File: src/rtl/sr_2_pipe_pkg.sv
// Shared types and helpers for the sr_2_pipe signed divide-by-4 pipeline.
// sat_narrow clamps a sign-extended 64-bit value into a w-bit signed range.
package sr_pkg;

    typedef enum logic {RM_FLOOR, RM_TRUNC} round_mode_e;

    localparam int REM_WIDTH = 3;
    localparam int SAT_WIDTH = 64;

    function automatic logic signed [SAT_WIDTH-1:0] sat_narrow(
        input  logic signed [SAT_WIDTH-1:0] v,
        input  int                          w,
        output logic                        ovf
    );
        logic signed [SAT_WIDTH-1:0] max_v;
        logic signed [SAT_WIDTH-1:0] min_v;
        max_v = (64'sd1 <<< (w - 1)) - 64'sd1;
        min_v = -(64'sd1 <<< (w - 1));
        ovf   = 1'b0;
        if (v > max_v) begin
            ovf = 1'b1;
            return max_v;
        end
        if (v < min_v) begin
            ovf = 1'b1;
            return min_v;
        end
        return v;
    endfunction

endpackage

File: src/rtl/sr_2_pipe_slice.sv
// One valid/ready register stage; data moves only on a completed transfer.
module pipe_slice #(
    parameter int WIDTH = 8
) (
    input  logic             clk,
    input  logic             rst,
    input  logic             in_vld,
    output logic             in_rdy,
    input  logic [WIDTH-1:0] in_data,
    output logic             out_vld,
    input  logic             out_rdy,
    output logic [WIDTH-1:0] out_data
);

    // Handshake: a transfer happens on a rising edge where vld && rdy; a producer
    // holds vld and data until it is taken, and rdy never depends on vld.
    assign in_rdy = !out_vld || out_rdy;

    always_ff @(posedge clk) begin
        if (rst) begin
            out_vld  <= 1'b0;
            out_data <= '0;
        end else if (in_rdy) begin
            out_vld <= in_vld;
            if (in_vld) begin
                out_data <= in_data;
            end
        end
    end

endmodule

File: src/rtl/sr_2_pipe.sv
// Pipelined signed divide-by-4: S1 forms the exact quotient and remainder,
// S2 narrows the quotient to RES_WIDTH with saturation.
module sr_2_pipe
    import sr_pkg::*;
#(
    parameter int          ARG_WIDTH  = 32,
    parameter int          RES_WIDTH  = ARG_WIDTH,
    parameter round_mode_e ROUND_MODE = RM_FLOOR
) (
    input  logic                 clk,
    input  logic                 rst,
    input  logic                 arg_vld,
    output logic                 arg_rdy,
    input  logic [ARG_WIDTH-1:0] a,
    output logic                 res_vld,
    input  logic                 res_rdy,
    output logic [RES_WIDTH-1:0] res,
    output logic [REM_WIDTH-1:0] rem,
    output logic                 overflow
);

    localparam int Q_WIDTH  = ARG_WIDTH - 1;
    localparam int S1_WIDTH = Q_WIDTH + REM_WIDTH;
    localparam int S2_WIDTH = RES_WIDTH + 1 + REM_WIDTH;

    logic signed [Q_WIDTH-1:0]   q_exact;
    logic        [REM_WIDTH-1:0] rem_exact;
    logic                        s1_in_rdy;
    logic                        s1_vld;
    logic        [S1_WIDTH-1:0]  s1_data;
    logic signed [Q_WIDTH-1:0]   s1_q;
    logic        [REM_WIDTH-1:0] s1_rem;
    logic                        s2_in_rdy;
    logic        [RES_WIDTH-1:0] res_next;
    logic                        ovf_next;
    logic        [S2_WIDTH-1:0]  s2_data;

    generate
        if (ROUND_MODE == RM_TRUNC) begin : g_trunc
            // Bias negatives by 3 so the floor shift rounds toward zero; one
            // extra bit keeps a = min from wrapping.
            localparam logic [ARG_WIDTH:0] BIAS = (ARG_WIDTH + 1)'(3);
            logic signed [ARG_WIDTH:0] biased;
            always_comb begin
                biased    = {a[ARG_WIDTH-1], a} + (a[ARG_WIDTH-1] ? BIAS : '0);
                q_exact   = biased[ARG_WIDTH:2];
                rem_exact = {1'b0, biased[1:0]} - (a[ARG_WIDTH-1] ? 3'd3 : 3'd0);
            end
        end else begin : g_floor
            always_comb begin
                q_exact   = {a[ARG_WIDTH-1], a[ARG_WIDTH-1:2]};
                rem_exact = {1'b0, a[1:0]};
            end
        end
    endgenerate

    pipe_slice #(.WIDTH(S1_WIDTH)) u_s1 (
        .clk      (clk),
        .rst      (rst),
        .in_vld   (arg_vld && !rst),
        .in_rdy   (s1_in_rdy),
        .in_data  ({q_exact, rem_exact}),
        .out_vld  (s1_vld),
        .out_rdy  (s2_in_rdy),
        .out_data (s1_data)
    );

    assign arg_rdy = s1_in_rdy && !rst;
    assign s1_q    = s1_data[S1_WIDTH-1:REM_WIDTH];
    assign s1_rem  = s1_data[REM_WIDTH-1:0];

    generate
        if (RES_WIDTH >= Q_WIDTH) begin : g_widen
            assign res_next = RES_WIDTH'(s1_q);
            assign ovf_next = 1'b0;
        end else begin : g_sat
            always_comb begin
                ovf_next = 1'b0;
                res_next = RES_WIDTH'(sat_narrow(SAT_WIDTH'(s1_q), RES_WIDTH, ovf_next));
            end
        end
    endgenerate

    pipe_slice #(.WIDTH(S2_WIDTH)) u_s2 (
        .clk      (clk),
        .rst      (rst),
        .in_vld   (s1_vld),
        .in_rdy   (s2_in_rdy),
        .in_data  ({res_next, ovf_next, s1_rem}),
        .out_vld  (res_vld),
        .out_rdy  (res_rdy),
        .out_data (s2_data)
    );

    assign res      = s2_data[S2_WIDTH-1:REM_WIDTH+1];
    assign overflow = s2_data[REM_WIDTH];
    assign rem      = s2_data[REM_WIDTH-1:0];

endmodule

File: config.mk
export PLATFORM = asap7
export DESIGN_NAME = sr_2_pipe
export DESIGN_NICKNAME = d
export VERILOG_FILES = /design/src/rtl/sr_2_pipe_pkg.sv /design/src/rtl/sr_2_pipe_slice.sv /design/src/rtl/sr_2_pipe.sv
export SDC_FILE = /design/constraint.sdc
export NUM_CORES = 1
export LEC_CHECK = 0
export CAP_MARGIN = 20
export CORE_ASPECT_RATIO = 0.7
export CORE_MARGIN = 1
export CORE_UTILIZATION = 62
export CORNER = TC
export DETAILED_ROUTE_END_ITERATION = 10
export DONT_BUFFER_PORTS = 1
export PLACE_DENSITY = 0.9
export SLEW_MARGIN = 20
export SYNTH_ARGS = -nofsm -noshare
export SYNTH_HDL_FRONTEND = slang
export SYNTH_SLANG_ARGS = --single-unit
File: constraint.sdc
# times in ps, capacitances in fF
create_clock -name clk -period 279 [get_ports clk]
set_clock_uncertainty 20 [all_clocks]
set_input_delay 13.95 -clock clk [delete_from_list [all_inputs] [get_ports clk]]
set_output_delay 13.95 -clock clk [all_outputs]
set_load 1 [all_outputs]
File: asap7_excerpts/config.mk
# From asap7/config.mk (excerpt)
# A value set with ?= is a default, which the design's own settings replace.
export DONT_USE_CELLS          = *x1p*_ASAP7* *xp*_ASAP7*
export DONT_USE_CELLS          += SDF* ICG*
export IO_PLACER_H             ?= M4
export IO_PLACER_V             ?= M5
export PLACE_DENSITY ?= 0.60
export MIN_ROUTING_LAYER       ?= M2
export MIN_CLK_ROUTING_LAYER   ?= M4
export MAX_ROUTING_LAYER       ?= M7
File: asap7_excerpts/tech.lef
# From asap7/lef/asap7_tech_1x_201209.lef (excerpt)
LAYER M1
  TYPE ROUTING ;
  DIRECTION VERTICAL ;
  PITCH 0.036 ;
  WIDTH 0.018 ;
END M1
LAYER M2
  TYPE ROUTING ;
  DIRECTION HORIZONTAL ;
  WIDTH 0.018 ;
  PITCH 0.045 0.036 ;
END M2
LAYER M3
  TYPE ROUTING ;
  DIRECTION VERTICAL ;
  PITCH 0.036 ;
  WIDTH 0.018 ;
END M3
LAYER M4
  TYPE ROUTING ;
  DIRECTION HORIZONTAL ;
  PITCH 0.048 ;
  WIDTH 0.024 ;
END M4
LAYER M5
  TYPE ROUTING ;
  DIRECTION VERTICAL ;
  PITCH 0.048 ;
  WIDTH 0.024 ;
END M5
LAYER M6
  TYPE ROUTING ;
  DIRECTION HORIZONTAL ;
  PITCH 0.064 ;
  WIDTH 0.032 ;
END M6
LAYER M7
  TYPE ROUTING ;
  DIRECTION VERTICAL ;
  PITCH 0.064 ;
  WIDTH 0.032 ;
  TYPE ROUTING ;
  DIRECTION VERTICAL ;
END M7
# From asap7/lef/asap7sc7p5t_28_R_1x_220121a.lef (excerpt)
SITE asap7sc7p5t
  CLASS CORE ;
  SIZE 0.054 BY 0.270 ;
END asap7sc7p5t
File: asap7_excerpts/setRC.tcl
# From asap7/setRC.tcl (excerpt)
# Resistance in kohm and capacitance in fF, per um of wire. Final timing uses extracted values instead.
set_layer_rc -layer M2 -resistance 4.62311E-02 -capacitance 1.84542E-01
set_layer_rc -layer M3 -resistance 3.63251E-02 -capacitance 1.53955E-01
set_layer_rc -layer M4 -resistance 2.03083E-02 -capacitance 1.89434E-01
set_layer_rc -layer M5 -resistance 1.93005E-02 -capacitance 1.71593E-01
set_layer_rc -layer M6 -resistance 1.18619E-02 -capacitance 1.76146E-01
set_layer_rc -layer M7 -resistance 1.25311E-02 -capacitance 1.47030E-01
set_wire_rc -signal -resistance 3.23151E-02 -capacitance 1.73323E-01
set_wire_rc -clock -resistance 5.13971E-02 -capacitance 1.44549E-01
File: asap7_excerpts/cells.lib
/* Excerpt of the cell library that the flow read, with its values unchanged. It holds, for a
   selection of cell families, the type with the most instances after synthesis of run 1. It also
   covers part of the worst setup path after synthesis of run 1. Delay tables are given for some
   arcs of that path, cut to the rows and columns near its slews and loads. Of an arc's conditions,
   only those that set its delay on the path are kept. Units and nominal conditions, the same in
   each file, are given once. Other cells, attributes and tables are omitted. */
/* asap7/lib/NLDM/asap7sc7p5t_AO_RVT_TT_nldm_211120.lib.gz */
library (asap7sc7p5t_AO_RVT_TT_nldm_211120) {
  delay_model : table_lookup;
  capacitive_load_unit (1,ff);
  leakage_power_unit : "1pW";
  time_unit : "1ps";
  voltage_unit : "1V";
  input_threshold_pct_fall : 50;
  input_threshold_pct_rise : 50;
  nom_temperature : 25;
  nom_voltage : 0.7;
  output_threshold_pct_fall : 50;
  output_threshold_pct_rise : 50;
  slew_lower_threshold_pct_fall : 10;
  slew_lower_threshold_pct_rise : 10;
  slew_upper_threshold_pct_fall : 90;
  slew_upper_threshold_pct_rise : 90;
  operating_conditions (PVT_0P7V_25C) {
    process : 1;
    temperature : 25;
    voltage : 0.7;
  }
  lu_table_template (delay_template_7x7_x1) {
    variable_1 : input_net_transition;
    variable_2 : total_output_net_capacitance;
  }
  cell (AO21x2_ASAP7_75t_R) {
    area : 0.10206;
    pin (Y) {
      direction : output;
      function : "(A1 * A2) + (B)";
      timing () {
        related_pin : "B";
        timing_sense : positive_unate;
        timing_type : combinational;
        when : "(!A1 * A2)";
        cell_rise (delay_template_7x7_x1) {
          index_1 ("20, 40");
          index_2 ("1.44, 2.88");
          values ( \
            "20.6927, 23.9607", \
            "25.7721, 29.0122" \
          );
        }
      }
    }
    pin (A1) {
      direction : input;
      capacitance : 0.556339;
      rise_capacitance : 0.556339;
      fall_capacitance : 0.548766;
    }
    pin (A2) {
      direction : input;
      capacitance : 0.5718;
      rise_capacitance : 0.5718;
      fall_capacitance : 0.571398;
    }
    pin (B) {
      direction : input;
      capacitance : 0.572446;
      rise_capacitance : 0.565206;
      fall_capacitance : 0.572446;
    }
  }
}
/* asap7/lib/NLDM/asap7sc7p5t_INVBUF_RVT_TT_nldm_220122.lib.gz */
library (asap7sc7p5t_INVBUF_RVT_TT_nldm_211120) {
  lu_table_template (delay_template_7x7_x1) {
    variable_1 : input_net_transition;
    variable_2 : total_output_net_capacitance;
  }
  cell (BUFx3_ASAP7_75t_R) {
    area : 0.08748;
    pin (Y) {
      direction : output;
      function : "A";
      timing () {
        related_pin : "A";
        timing_sense : positive_unate;
        timing_type : combinational;
        cell_fall (delay_template_7x7_x1) {
          index_1 ("10, 20");
          index_2 ("5.76, 11.52");
          values ( \
            "24.3236, 30.9962", \
            "27.9728, 34.4761" \
          );
        }
      }
    }
    pin (A) {
      direction : input;
      capacitance : 0.62959;
      rise_capacitance : 0.62959;
      fall_capacitance : 0.629566;
    }
  }
  cell (INVx1_ASAP7_75t_R) {
    area : 0.04374;
    leakage_power () {
      value : 51.1588;
    }
    pin (Y) {
      direction : output;
      function : "!A";
    }
    pin (A) {
      direction : input;
      capacitance : 0.619928;
      rise_capacitance : 0.619928;
      fall_capacitance : 0.619647;
    }
  }
}
/* asap7/lib/NLDM/asap7sc7p5t_SEQ_RVT_TT_nldm_220123.lib */
library (asap7sc7p5t_SEQ_RVT_TT_nldm_220123) {
  lu_table_template (delay_template_7x7) {
    variable_1 : input_net_transition;
    variable_2 : total_output_net_capacitance;
  }
  cell (DFFHQNx1_ASAP7_75t_R) {
    area : 0.2916;
    leakage_power () {
      value : 229.737;
    }
    pin (QN) {
      direction : output;
      function : "IQN";
      timing () {
        related_pin : "CLK";
        timing_sense : non_unate;
        timing_type : rising_edge;
        cell_fall (delay_template_7x7) {
          index_1 ("5, 10");
          index_2 ("0.72, 1.44");
          values ( \
            "45.3965, 50.6291", \
            "47.1353, 52.3665" \
          );
        }
      }
    }
    pin (CLK) {
      direction : input;
      capacitance : 0.474736;
      rise_capacitance : 0.474467;
      fall_capacitance : 0.474736;
    }
    pin (D) {
      direction : input;
      capacitance : 0.558822;
      rise_capacitance : 0.558822;
      fall_capacitance : 0.555706;
    }
    ff (IQN,IQNN) {
      clocked_on : "CLK";
      next_state : "!D";
    }
  }
}
/* asap7/lib/NLDM/asap7sc7p5t_SIMPLE_RVT_TT_nldm_211120.lib.gz */
library (asap7sc7p5t_SIMPLE_RVT_TT_nldm_211120) {
  lu_table_template (delay_template_7x7_x1) {
    variable_1 : input_net_transition;
    variable_2 : total_output_net_capacitance;
  }
  cell (OR3x1_ASAP7_75t_R) {
    area : 0.08748;
    leakage_power () {
      value : 98.7865;
    }
    pin (Y) {
      direction : output;
      function : "(A) + (B) + (C)";
      timing () {
        related_pin : "A";
        timing_sense : positive_unate;
        timing_type : combinational;
        cell_fall (delay_template_7x7_x1) {
          index_1 ("10, 20, 40");
          index_2 ("0.72, 1.44");
          values ( \
            "26.7856, 30.3813", \
            "29.6559, 33.2429", \
            "35.1281, 38.7962" \
          );
        }
      }
    }
    pin (A) {
      direction : input;
      capacitance : 0.591509;
      rise_capacitance : 0.591509;
      fall_capacitance : 0.589412;
    }
    pin (B) {
      direction : input;
      capacitance : 0.553062;
      rise_capacitance : 0.541743;
      fall_capacitance : 0.553062;
    }
    pin (C) {
      direction : input;
      capacitance : 0.553348;
      rise_capacitance : 0.540973;
      fall_capacitance : 0.553348;
    }
  }
}
The excerpt's cells in the synthesized netlist of run 1
cells by type
  library cell      count  area (µm²)
  INVx1             68     2.974
  DFFHQNx1          66     19.246
  OR3x1             33     2.887
  AO21x2            30     3.062
  BUFx3             3      0.262
  other types (11)  102    12.539
  all cells         302    40.970

Cell delays on the worst setup path before layout of run 1
No wires, ideal clock.

launch
  kind = reg2reg
  clock arrival at the launching flip-flop = 0.0 ps

arcs
  library cell  pins     edge in and out  input slew (ps)  fanout  load capacitance (fF)  arc delay (ps)  output arrival (ps)
  DFFHQNx1      CLK->QN  rise->fall       0.0              1       1.20                   47.2            47.2
  BUFx6f        A->Y     fall->fall       22.9             8       4.85                   23.7            70.8
  OR3x1         A->Y     fall->fall       10.5             1       0.63                   26.5            97.3
  BUFx3         A->Y     fall->fall       11.7             8       5.99                   25.2            122.5
  BUFx2         A->Y     fall->fall       18.0             10      8.73                   36.3            158.8
  AOI211x1      A2->Y    fall->rise       33.4             1       0.57                   17.2            176.1
  AO21x2        B->Y     rise->rise       24.0             1       0.56                   19.7            195.8

end of the path
  data arrival time = 195.8 ps
  required time = 242.0 ps
  setup slack = 46.2 ps

==> results of run 1 <==
-- final cells by class --
| class | count | area, um2 |
|---|---|---|
| sequential | 66 | 19.2 |
| multi-input combinational | 135 | 16.1 |
| timing repair buffer | 172 | 12.8 |
| fill | 235 | 8.68 |
| inverter | 68 | 2.97 |
| tap | 48 | 1.40 |
| clock buffer | 14 | 1.33 |
| tie | 2 | 0.0875 |
| clock inverter | 1 | 0.0729 |
-- critical path, cell delays in order (launching register included) --
cell	delay (ps)
DFFHQNx1	64
OR3x1	26
AND3x2	78
AO21x1	34
BUFx2	18
BUFx2	16
-- flip-flops by register name, summed over array words and instances (netlist names) --
signal and cells:
u_s1.out_vld 1, u_s2.out_data 32, u_s1.out_data 32, u_s2.out_vld 1
-- where the power goes --
| part | total (uW) | switching, uW | internal [uW] | leakage (uW) |
|---|---|---|---|---|
| clock | 173 | 95.8 | 76.9 | 0.00158 |
| combinational | 106 | 47.5 | 58.4 | 0.0294 |
| sequential | 309 | 9.13 | 300 | 0.0148 |
| total | 588 | 152 | 436 | 0.0458 |
-- metal layers --
layer | up-vias | wire, um | part of all wire [%] | global-route usage, %
M2 | 1726 | 297 | 30 | 19.0
M1 | 1305 | - | - | -
M6 | 2 | 0 | 0 | 0
M4 | 67 | 108 | 11 | 5.27
M7 | - | 2 | 0.20 | 0
M5 | 2 | 69 | 7.0 | 4.62
M3 | 244 | 502 | 51 | 19.5
-- path summary, 6_finish.rpt --
path	endpoint	slack, ps	cells after the start
setup reg to reg	u_s1.out_data[23]	13	5
hold / removal	u_s2.out_data[0]	16	5
setup / recovery	u_s1.out_data[23]	13	5
hold reg to reg	u_s2.out_data[9]	59	2
-- metrics by stage --
step / setup WS (ps) / area [um2] / utilization, % / hold WS, ps / total power [uW]
after floorplan: 46.2 / 41.0 / - / 2.15 / 382
after global routing: 1.90 / 54.0 / 86.1 / 11.9 / 600
final: 12.9 / 54.0 / 86.1 / 15.5 / 588
after CTS: 4.50 / 49.3 / 78.6 / -51.9 / 568
after global placement: 39.1 / 40.4 / 64.4 / -6.37 / 376
after detailed placement: 35.6 / 40.4 / 64.4 / -6.46 / 377
-- Yosys cell counts --
cell and count:
AO21x1 2, AOI211x1 32, AND2x2 1, BUFx3 3, OA211x2 32, BUFx6f 4
TIELOx1 1, DFFHQNx1 66, AND3x2 1, AO21x2 30, AOI21x1 1, OA21x2 1
NOR2x1 2, INVx1 68, BUFx2 25, OR3x1 33
-- what timing repair did --
action | CTS | global route
gates resized for setup | 4 | 3
endpoints found under the hold margin | 45 | 32
setup buffers | 0 | 0
pin swaps | 0 | 0
endpoints found under the setup margin | 1 | 1
hold buffers | 102 | 63
-- cells by family (layout without fill, tap and decap cells) --
kind of cell,after synthesis,count (layout),synth area share [%]
AOI/OAI and AO/OA,98,98,31.2
buffers and inverters,100,255,13.8
DFF,66,66,47.0
other,1,2,0.107
and+or+nand+nor,37,37,7.94
==> flow_metrics.tcl, run 1 <==
set metrics [dict create \
    worst_pin_slew_ps 185 \
    finalHoldViolations 0 \
    maxSlewHeadroom_pct 42.2 \
    routabilityCongestion 0.555 \
    crit_type "flop to flop" \
    ir_drop_mv 3.92 \
    num_antenna_cells 0 \
    setup-tns-final_ps 0 \
    portBuffers 0 \
    clock.fmax_mhz 3760 \
    instances_no_fill 506 \
    synth_area_leader_cell "DFFHQNx1" \
    num_io_pins 74 \
    first_pass_iters 4 \
    core_area_um2 62.6 \
    powerDensity_nw_per_um2 10900 \
    place_inst 326 \
    cellLeakagePower_uw 0.0458 \
    rsz0062_at_grt "no" \
    grt_pass1_vias 2788 \
    die_h_um 8.80 \
    final_cell_mix "BUFx2, INVx1, DFFHQNx1" \
    ys_warn_count 1 \
    hp-class "primary input to flop" \
    final-setup-viol-count 0 \
    antenna_left 0 \
    synth_top_area_share_pct 47.0 \
    grt_pass1_wl_um 1280 \
    status "finished clean" \
    synth_cell_type_count 16 \
    drtIter0Drc 90 \
    reg2reg_from "u_s2.out_vld" \
    syn_area_um2 41.0 \
    fp-row-count 24 \
    ys_ff_latch 66 \
    fin_nets 490 \
    required_ps 313 \
    worstSetupStartpointType "flop" \
    min_period_ps 266 \
    die_x_um 11.7 \
    synth.area.top_cells "DFFHQNx1, AOI211x1, OA211x2" \
    layout_commonest_cell "BUFx2" \
    worstHoldStart "res_rdy" \
    post_drt_wl_per_cell_um 1.94 \
    grt_max_degree 35 \
    final_max_slew_viol_count 0 \
    drt-total-wl_um 981 \
    routed_via_density 6.61 \
    synthCells 302 \
    layout-drive-gt1-share_pct 55.0 \
    arrival_ps 300 \
    cp-startpoint "u_s2.out_vld" \
    clock_sinks 66 \
    yosysSeqAreaShare_pct 47.0 \
    cts_tree "built" \
    clock_latency_ps 63 \
    dieArea_um2 103 \
    syn_avg_cell_area_um2 0.136 \
    clock-root-buffer "BUFx2" \
    fin_crit_sh_pct 95.4 \
    vias 3346 \
    syn2layout_area_growth_pct 31.7 \
    clk_transition_reported_paths_ps 33 \
    dp_hpwl_um 480 \
    grt_overflow_total 0 \
    cp-end-kind "flop" \
    cts_max_level 3 \
    drc 0 \
    cp_max_fo 32 \
    maxCapViolCount 0 \
    numCtsBuffers 9 \
    track_usage_pct 9.89 \
    clock_path_buffers 2 \
    start_util_pct 65.4 \
]
Power figures use the tool's default switching activity.
==> run 2: changes to the inputs <==
- CTS_CLUSTER_DIAMETER: unset -> 15
- RECOVER_POWER: unset -> 100
==> flow_metrics.tcl, run 2 (synthesized netlist as in run 1, its figures left out) <==
set metrics [dict create \
    num_antenna_cells 0 \
    hold_depth 5 \
    status "finished clean" \
    num_io_pins 74 \
    drt-total-wl_um 986 \
    routed_via_density 6.68 \
    seqPwrFrac_pct 52.6 \
    cellLeakagePower_uw 0.0457 \
    dp_hpwl_um 480 \
    maxSlewHeadroom_pct 42.3 \
    dr_wl_m4_um 110 \
    antenna_left 0 \
    cp-end-kind "flop" \
    fin_ws_ps 12.1 \
    worst_pin_slew_ps 185 \
    die_h_um 8.80 \
    drtIter0Drc 102 \
    post-place-ws_ps 35.6 \
    hp-class "primary input to flop" \
    cts_setup_buffers 0 \
    powerDensity_nw_per_um2 10900 \
    crit_type "flop to flop" \
    required_ps 313 \
    cts_tree "built" \
    rsz0062_at_grt "no" \
    start_util_pct 65.4 \
    fp-row-count 24 \
    final_cell_mix "BUFx2, INVx1, DFFHQNx1" \
    pwr-share-clk_pct 29.4 \
    worstHoldStart "res_rdy" \
    first_pass_iters 4 \
    wl_m3_um 503 \
    final-setup-viol-count 0 \
    portBuffers 0 \
    post_drt_wl_per_cell_um 1.95 \
    grt_pass1_wl_um 1280 \
    dieArea_um2 103 \
    p_sw_uw 153 \
    reg2reg_from "u_s2.out_vld" \
    comb_power_share_pct 18.0 \
    wl_m2_um 297 \
    grt_overflow_total 0 \
    setup-tns-final_ps 0 \
    worstSetupStartpointType "flop" \
    switching_share_pct 25.9 \
    top_regs "u_s1.out_data x32, u_s2.out_data x32" \
    vias 3378 \
    instances_no_fill 506 \
    grt_pass1_vias 2788 \
    drc 0 \
    core_area_um2 62.6 \
    place_inst 326 \
    clock_path_buffers 2 \
    numCtsBuffers 9 \
    maxCapViolCount 0 \
    grt_max_degree 35 \
    die_x_um 11.7 \
    rr_worst_depth 5 \
    r2r-end "u_s1.out_data[23]" \
    min_period_ps 267 \
    cellInternalPower_uw 435 \
    reg2reg_slack_ps 12 \
    cts_max_level 3 \
    finalHoldViolations 0 \
    fin_nets 490 \
    fin_crit_sh_pct 95.7 \
    ir_drop_mv 3.92 \
    clock_latency_ps 63 \
    clock-root-buffer "BUFx2" \
    clock_sinks 66 \
    final_max_slew_viol_count 0 \
    arrival_ps 300 \
    layout_commonest_cell "BUFx2" \
    syn2layout_area_growth_pct 31.6 \
    track_usage_pct 9.89 \
    clock.fmax_mhz 3750 \
    hold_end "u_s2.out_data[0]" \
    routabilityCongestion 0.555 \
    clk_transition_reported_paths_ps 32 \
    layout-drive-gt1-share_pct 55.0 \
    finish.utilization_pct 86.1 \
    cp_max_fo 32 \
]
run 2: cell count changes in the layout (fill, tap and decap cells not counted):
| cell | previous run | this run |
|---|---|---|
| BUFx3 | 6 | 4 |
| BUFx2 | 176 | 178 |
run 2: repair_timing:
action | in CTS | in global routing
gates resized for setup | 4 | 3
endpoints found under the hold margin | 45 | 32
hold buffers | 102 | 63
endpoints found under the setup margin | 1 | 1
run 2: final cells by class:
type                            instances  area [um2]
Tie cell                                2      0.0875
Fill cell                             236        8.70
Inverter                               68        2.97
Multi-Input combinational cell        135        16.1
Tap cell                               48        1.40
Clock buffer                           14        1.33
Sequential cell                        66        19.2
Clock inverter                          1      0.0729
Timing Repair Buffer                  172        12.7
run 2: metal layers:
| layer | GRT usage, % | share of wire (%) | vias to the layer above |
|---|---|---|---|
| M1 | - | - | 1305 |
| M6 | 0 | 0 | 2 |
| M5 | 4.62 | 7.3 | 2 |
| M2 | 19.0 | 30 | 1745 |
| M4 | 5.27 | 11 | 75 |
| M7 | 0 | 0.20 | - |
| M3 | 19.5 | 51 | 249 |
run 2: worst max path at each step:
| stage | startpoint | to | slack (ps) | cells after the start |
|---|---|---|---|---|
| final | u_s2.out_vld | u_s1.out_data[23] | 12 | 5 |
| after global routing | u_s2.out_vld | arg_rdy | 2 | 3 |
| after CTS | u_s2.out_vld | arg_rdy | 4 | 3 |
| after detailed placement | u_s2.out_vld | u_s1.out_data[13] | 36 | 4 |
| after floorplan | u_s1.out_vld | u_s1.out_data[15] | 46 | 6 |
| after global placement | u_s1.out_vld | u_s2.out_data[11] | 39 | 4 |
run 2: critical path, cell delays in order (launching register included):
cell and delay (ps):
DFFHQNx1 64, OR3x1 26, AND3x2 78, AO21x1 34
BUFx2 18, BUFx2 16
run 2: power groups by stage:
stage / Combinational [uW] / Sequential [uW] / Clock, uW
after floorplan: 61.9 / 320 / 0
after global placement: 55.4 / 320 / 0
after detailed placement: 56.3 / 321 / 0
after CTS: 87.5 / 309 / 171
after global routing: 110 / 310 / 180
final: 106 / 309 / 173
run 2: per-stage QoR:
step | power, uW | hold WS, ps | area [um2]
after global placement | 376 | -6.37 | 40.4
after global routing | 600 | 11.9 | 53.9
final | 588 | 15.1 | 53.9
after detailed placement | 377 | -6.46 | 40.4
after floorplan | 382 | 2.15 | 41.0
after CTS | 568 | -51.9 | 49.3
==> run 3: changes to the inputs <==
- CORE_UTILIZATION: 62 -> 43
- PLACE_DENSITY: 0.9 -> 0.72
- clock period: 279 -> 230 ps (I/O delays scaled with it)
==> flow_metrics.tcl, run 3 (synthesized netlist as in run 1, its figures left out) <==
set metrics [dict create \
    status "finished clean" \
    fin_nets 478 \
    crit_type "flop to output pin" \
    powerDensity_nw_per_um2 14600 \
    slowest_stage "DFFHQNx1" \
    clk_transition_reported_paths_ps 22 \
    first_pass_iters 4 \
    cts_tree "built" \
    rsz0062_at_grt "yes" \
    clock_sinks 66 \
    clock_path_buffers 2 \
    num_antenna_cells 0 \
    grt_pass1_wl_um 1340 \
    drt-total-wl_um 896 \
    post_drt_wl_per_cell_um 1.77 \
    post-place-ws_ps 8.73 \
    required_ps 199 \
    portBuffers 0 \
    setup-tns-final_ps 0 \
    syn2layout_area_growth_pct 33.1 \
    finish.utilization_pct 60.0 \
    instances_no_fill 505 \
    final-setup-viol-count 0 \
    worst_pin_slew_ps 181 \
    clock-root-buffer "BUFx4" \
    fin_ws_ps 4.48 \
    drc 0 \
    place_inst 339 \
    cpPeakStageDelay_ps 56 \
    core_area_um2 90.9 \
    cellLeakagePower_uw 0.0463 \
    layout_commonest_cell "BUFx2" \
    total_power_uw 794 \
    start_util_pct 45.1 \
    hp-class "primary input to flop" \
    final_max_slew_viol_count 0 \
    vias 3226 \
    n_fill_cell 417 \
    grt_overflow_total 0 \
    grt_max_degree 35 \
    arrival_ps 194 \
    die_x_um 13.7 \
    layout-drive-gt1-share_pct 54.1 \
    fin_crit_sh_pct 98.1 \
    num_io_pins 74 \
    routabilityCongestion 0.530 \
    dieArea_um2 139 \
    dp_hpwl_um 526 \
    maxSlewHeadroom_pct 43.4 \
    worstSetupStartpointType "flop" \
    cp-end-kind "output pin" \
    maxCapViolCount 0 \
    multi_input_area_um2 16.3 \
    antenna_left 0 \
    min_period_ps 226 \
    cp_max_fo 2 \
    ir_drop_mv 4.11 \
    die_h_um 10.2 \
    seqCellArea_um2 19.2 \
    drtIter0Drc 44 \
    numCtsBuffers 9 \
    routed_via_density 6.39 \
    finalHoldViolations 0 \
    clock_latency_ps 62 \
    final_cell_mix "BUFx2, INVx1, DFFHQNx1" \
    fp-row-count 29 \
    crit_chain "OR3x1, BUFx6f, AND2x4" \
    top_regs "u_s1.out_data x32, u_s2.out_data x32" \
    cts_max_level 3 \
    track_usage_pct 7.81 \
    grt_pass1_vias 2882 \
    clock.fmax_mhz 4430 \
]
run 3: power by group:
part | leakage, uW | switching [uW] | total, uW | internal [uW]
Clock | 0.00287 | 123 | 295 | 172
Sequential | 0.0148 | 10.4 | 376 | 365
Combinational | 0.0285 | 54.8 | 123 | 67.8
Total | 0.0463 | 188 | 794 | 605
run 3: worst max-delay path: cells and delay by family, from the launching register on:
kind | cells | cell delay [ps]
buf+inv | 1 | 21
flops | 1 | 56
simple gates | 2 | 55
run 3: area by class of cell:
class                      instances  area share [%]
multi-input combinational        135            29.8
inverter                          68            5.46
clock buffer                      15            3.80
timing repair buffer             160            22.2
clock inverter                     1           0.187
tie                                2           0.160
sequential                        66            35.3
tap                               58            3.10
run 3: through the flow:
| stage | instance area, um2 | hold WS (ps) |
|---|---|---|
| 2_1_floorplan | 41.1 | -0.300 |
| 3_3_place_gp | 41.2 | -8.07 |
| 3_5_place_dp | 41.2 | -7.06 |
| 4_1_cts | 51.1 | -48.1 |
| 5_1_grt | 54.5 | -0.551 |
| 6_report | 54.5 | 3.24 |
run 3: routing by layer:
layer / part of all wire [%] / wire, um / GRT usage (%) / vias up
M7: 0 / 0 / 0 / -
M6: 0 / 0 / 0 / 0
M5: 4.1 / 37 / 2.75 / 0
M4: 12 / 105 / 4.51 / 44
M3: 48 / 434 / 15.3 / 188
M2: 35 / 318 / 15.8 / 1712
M1: - / - / - / 1282
run 3: what timing repair did:
item                       4_1_cts  5_1_grt
gates resized for setup          1        6
setup endpoints to repair        1       54
setup buffers                    3        0
hold endpoints to repair        40       32
hold buffers                   102       45
pin swaps                        1        2
run 3: worst paths after layout:
path                  endpoint               from  depth (start not counted)  slack [ps]
max                    arg_rdy       u_s2.out_vld                          3           4
min           u_s1.out_data[0]               a[0]                          5           3
max reg2reg   u_s2.out_data[9]       u_s2.out_vld                          5           5
min reg2reg  u_s1.out_data[23]  u_s1.out_data[23]                          2          51
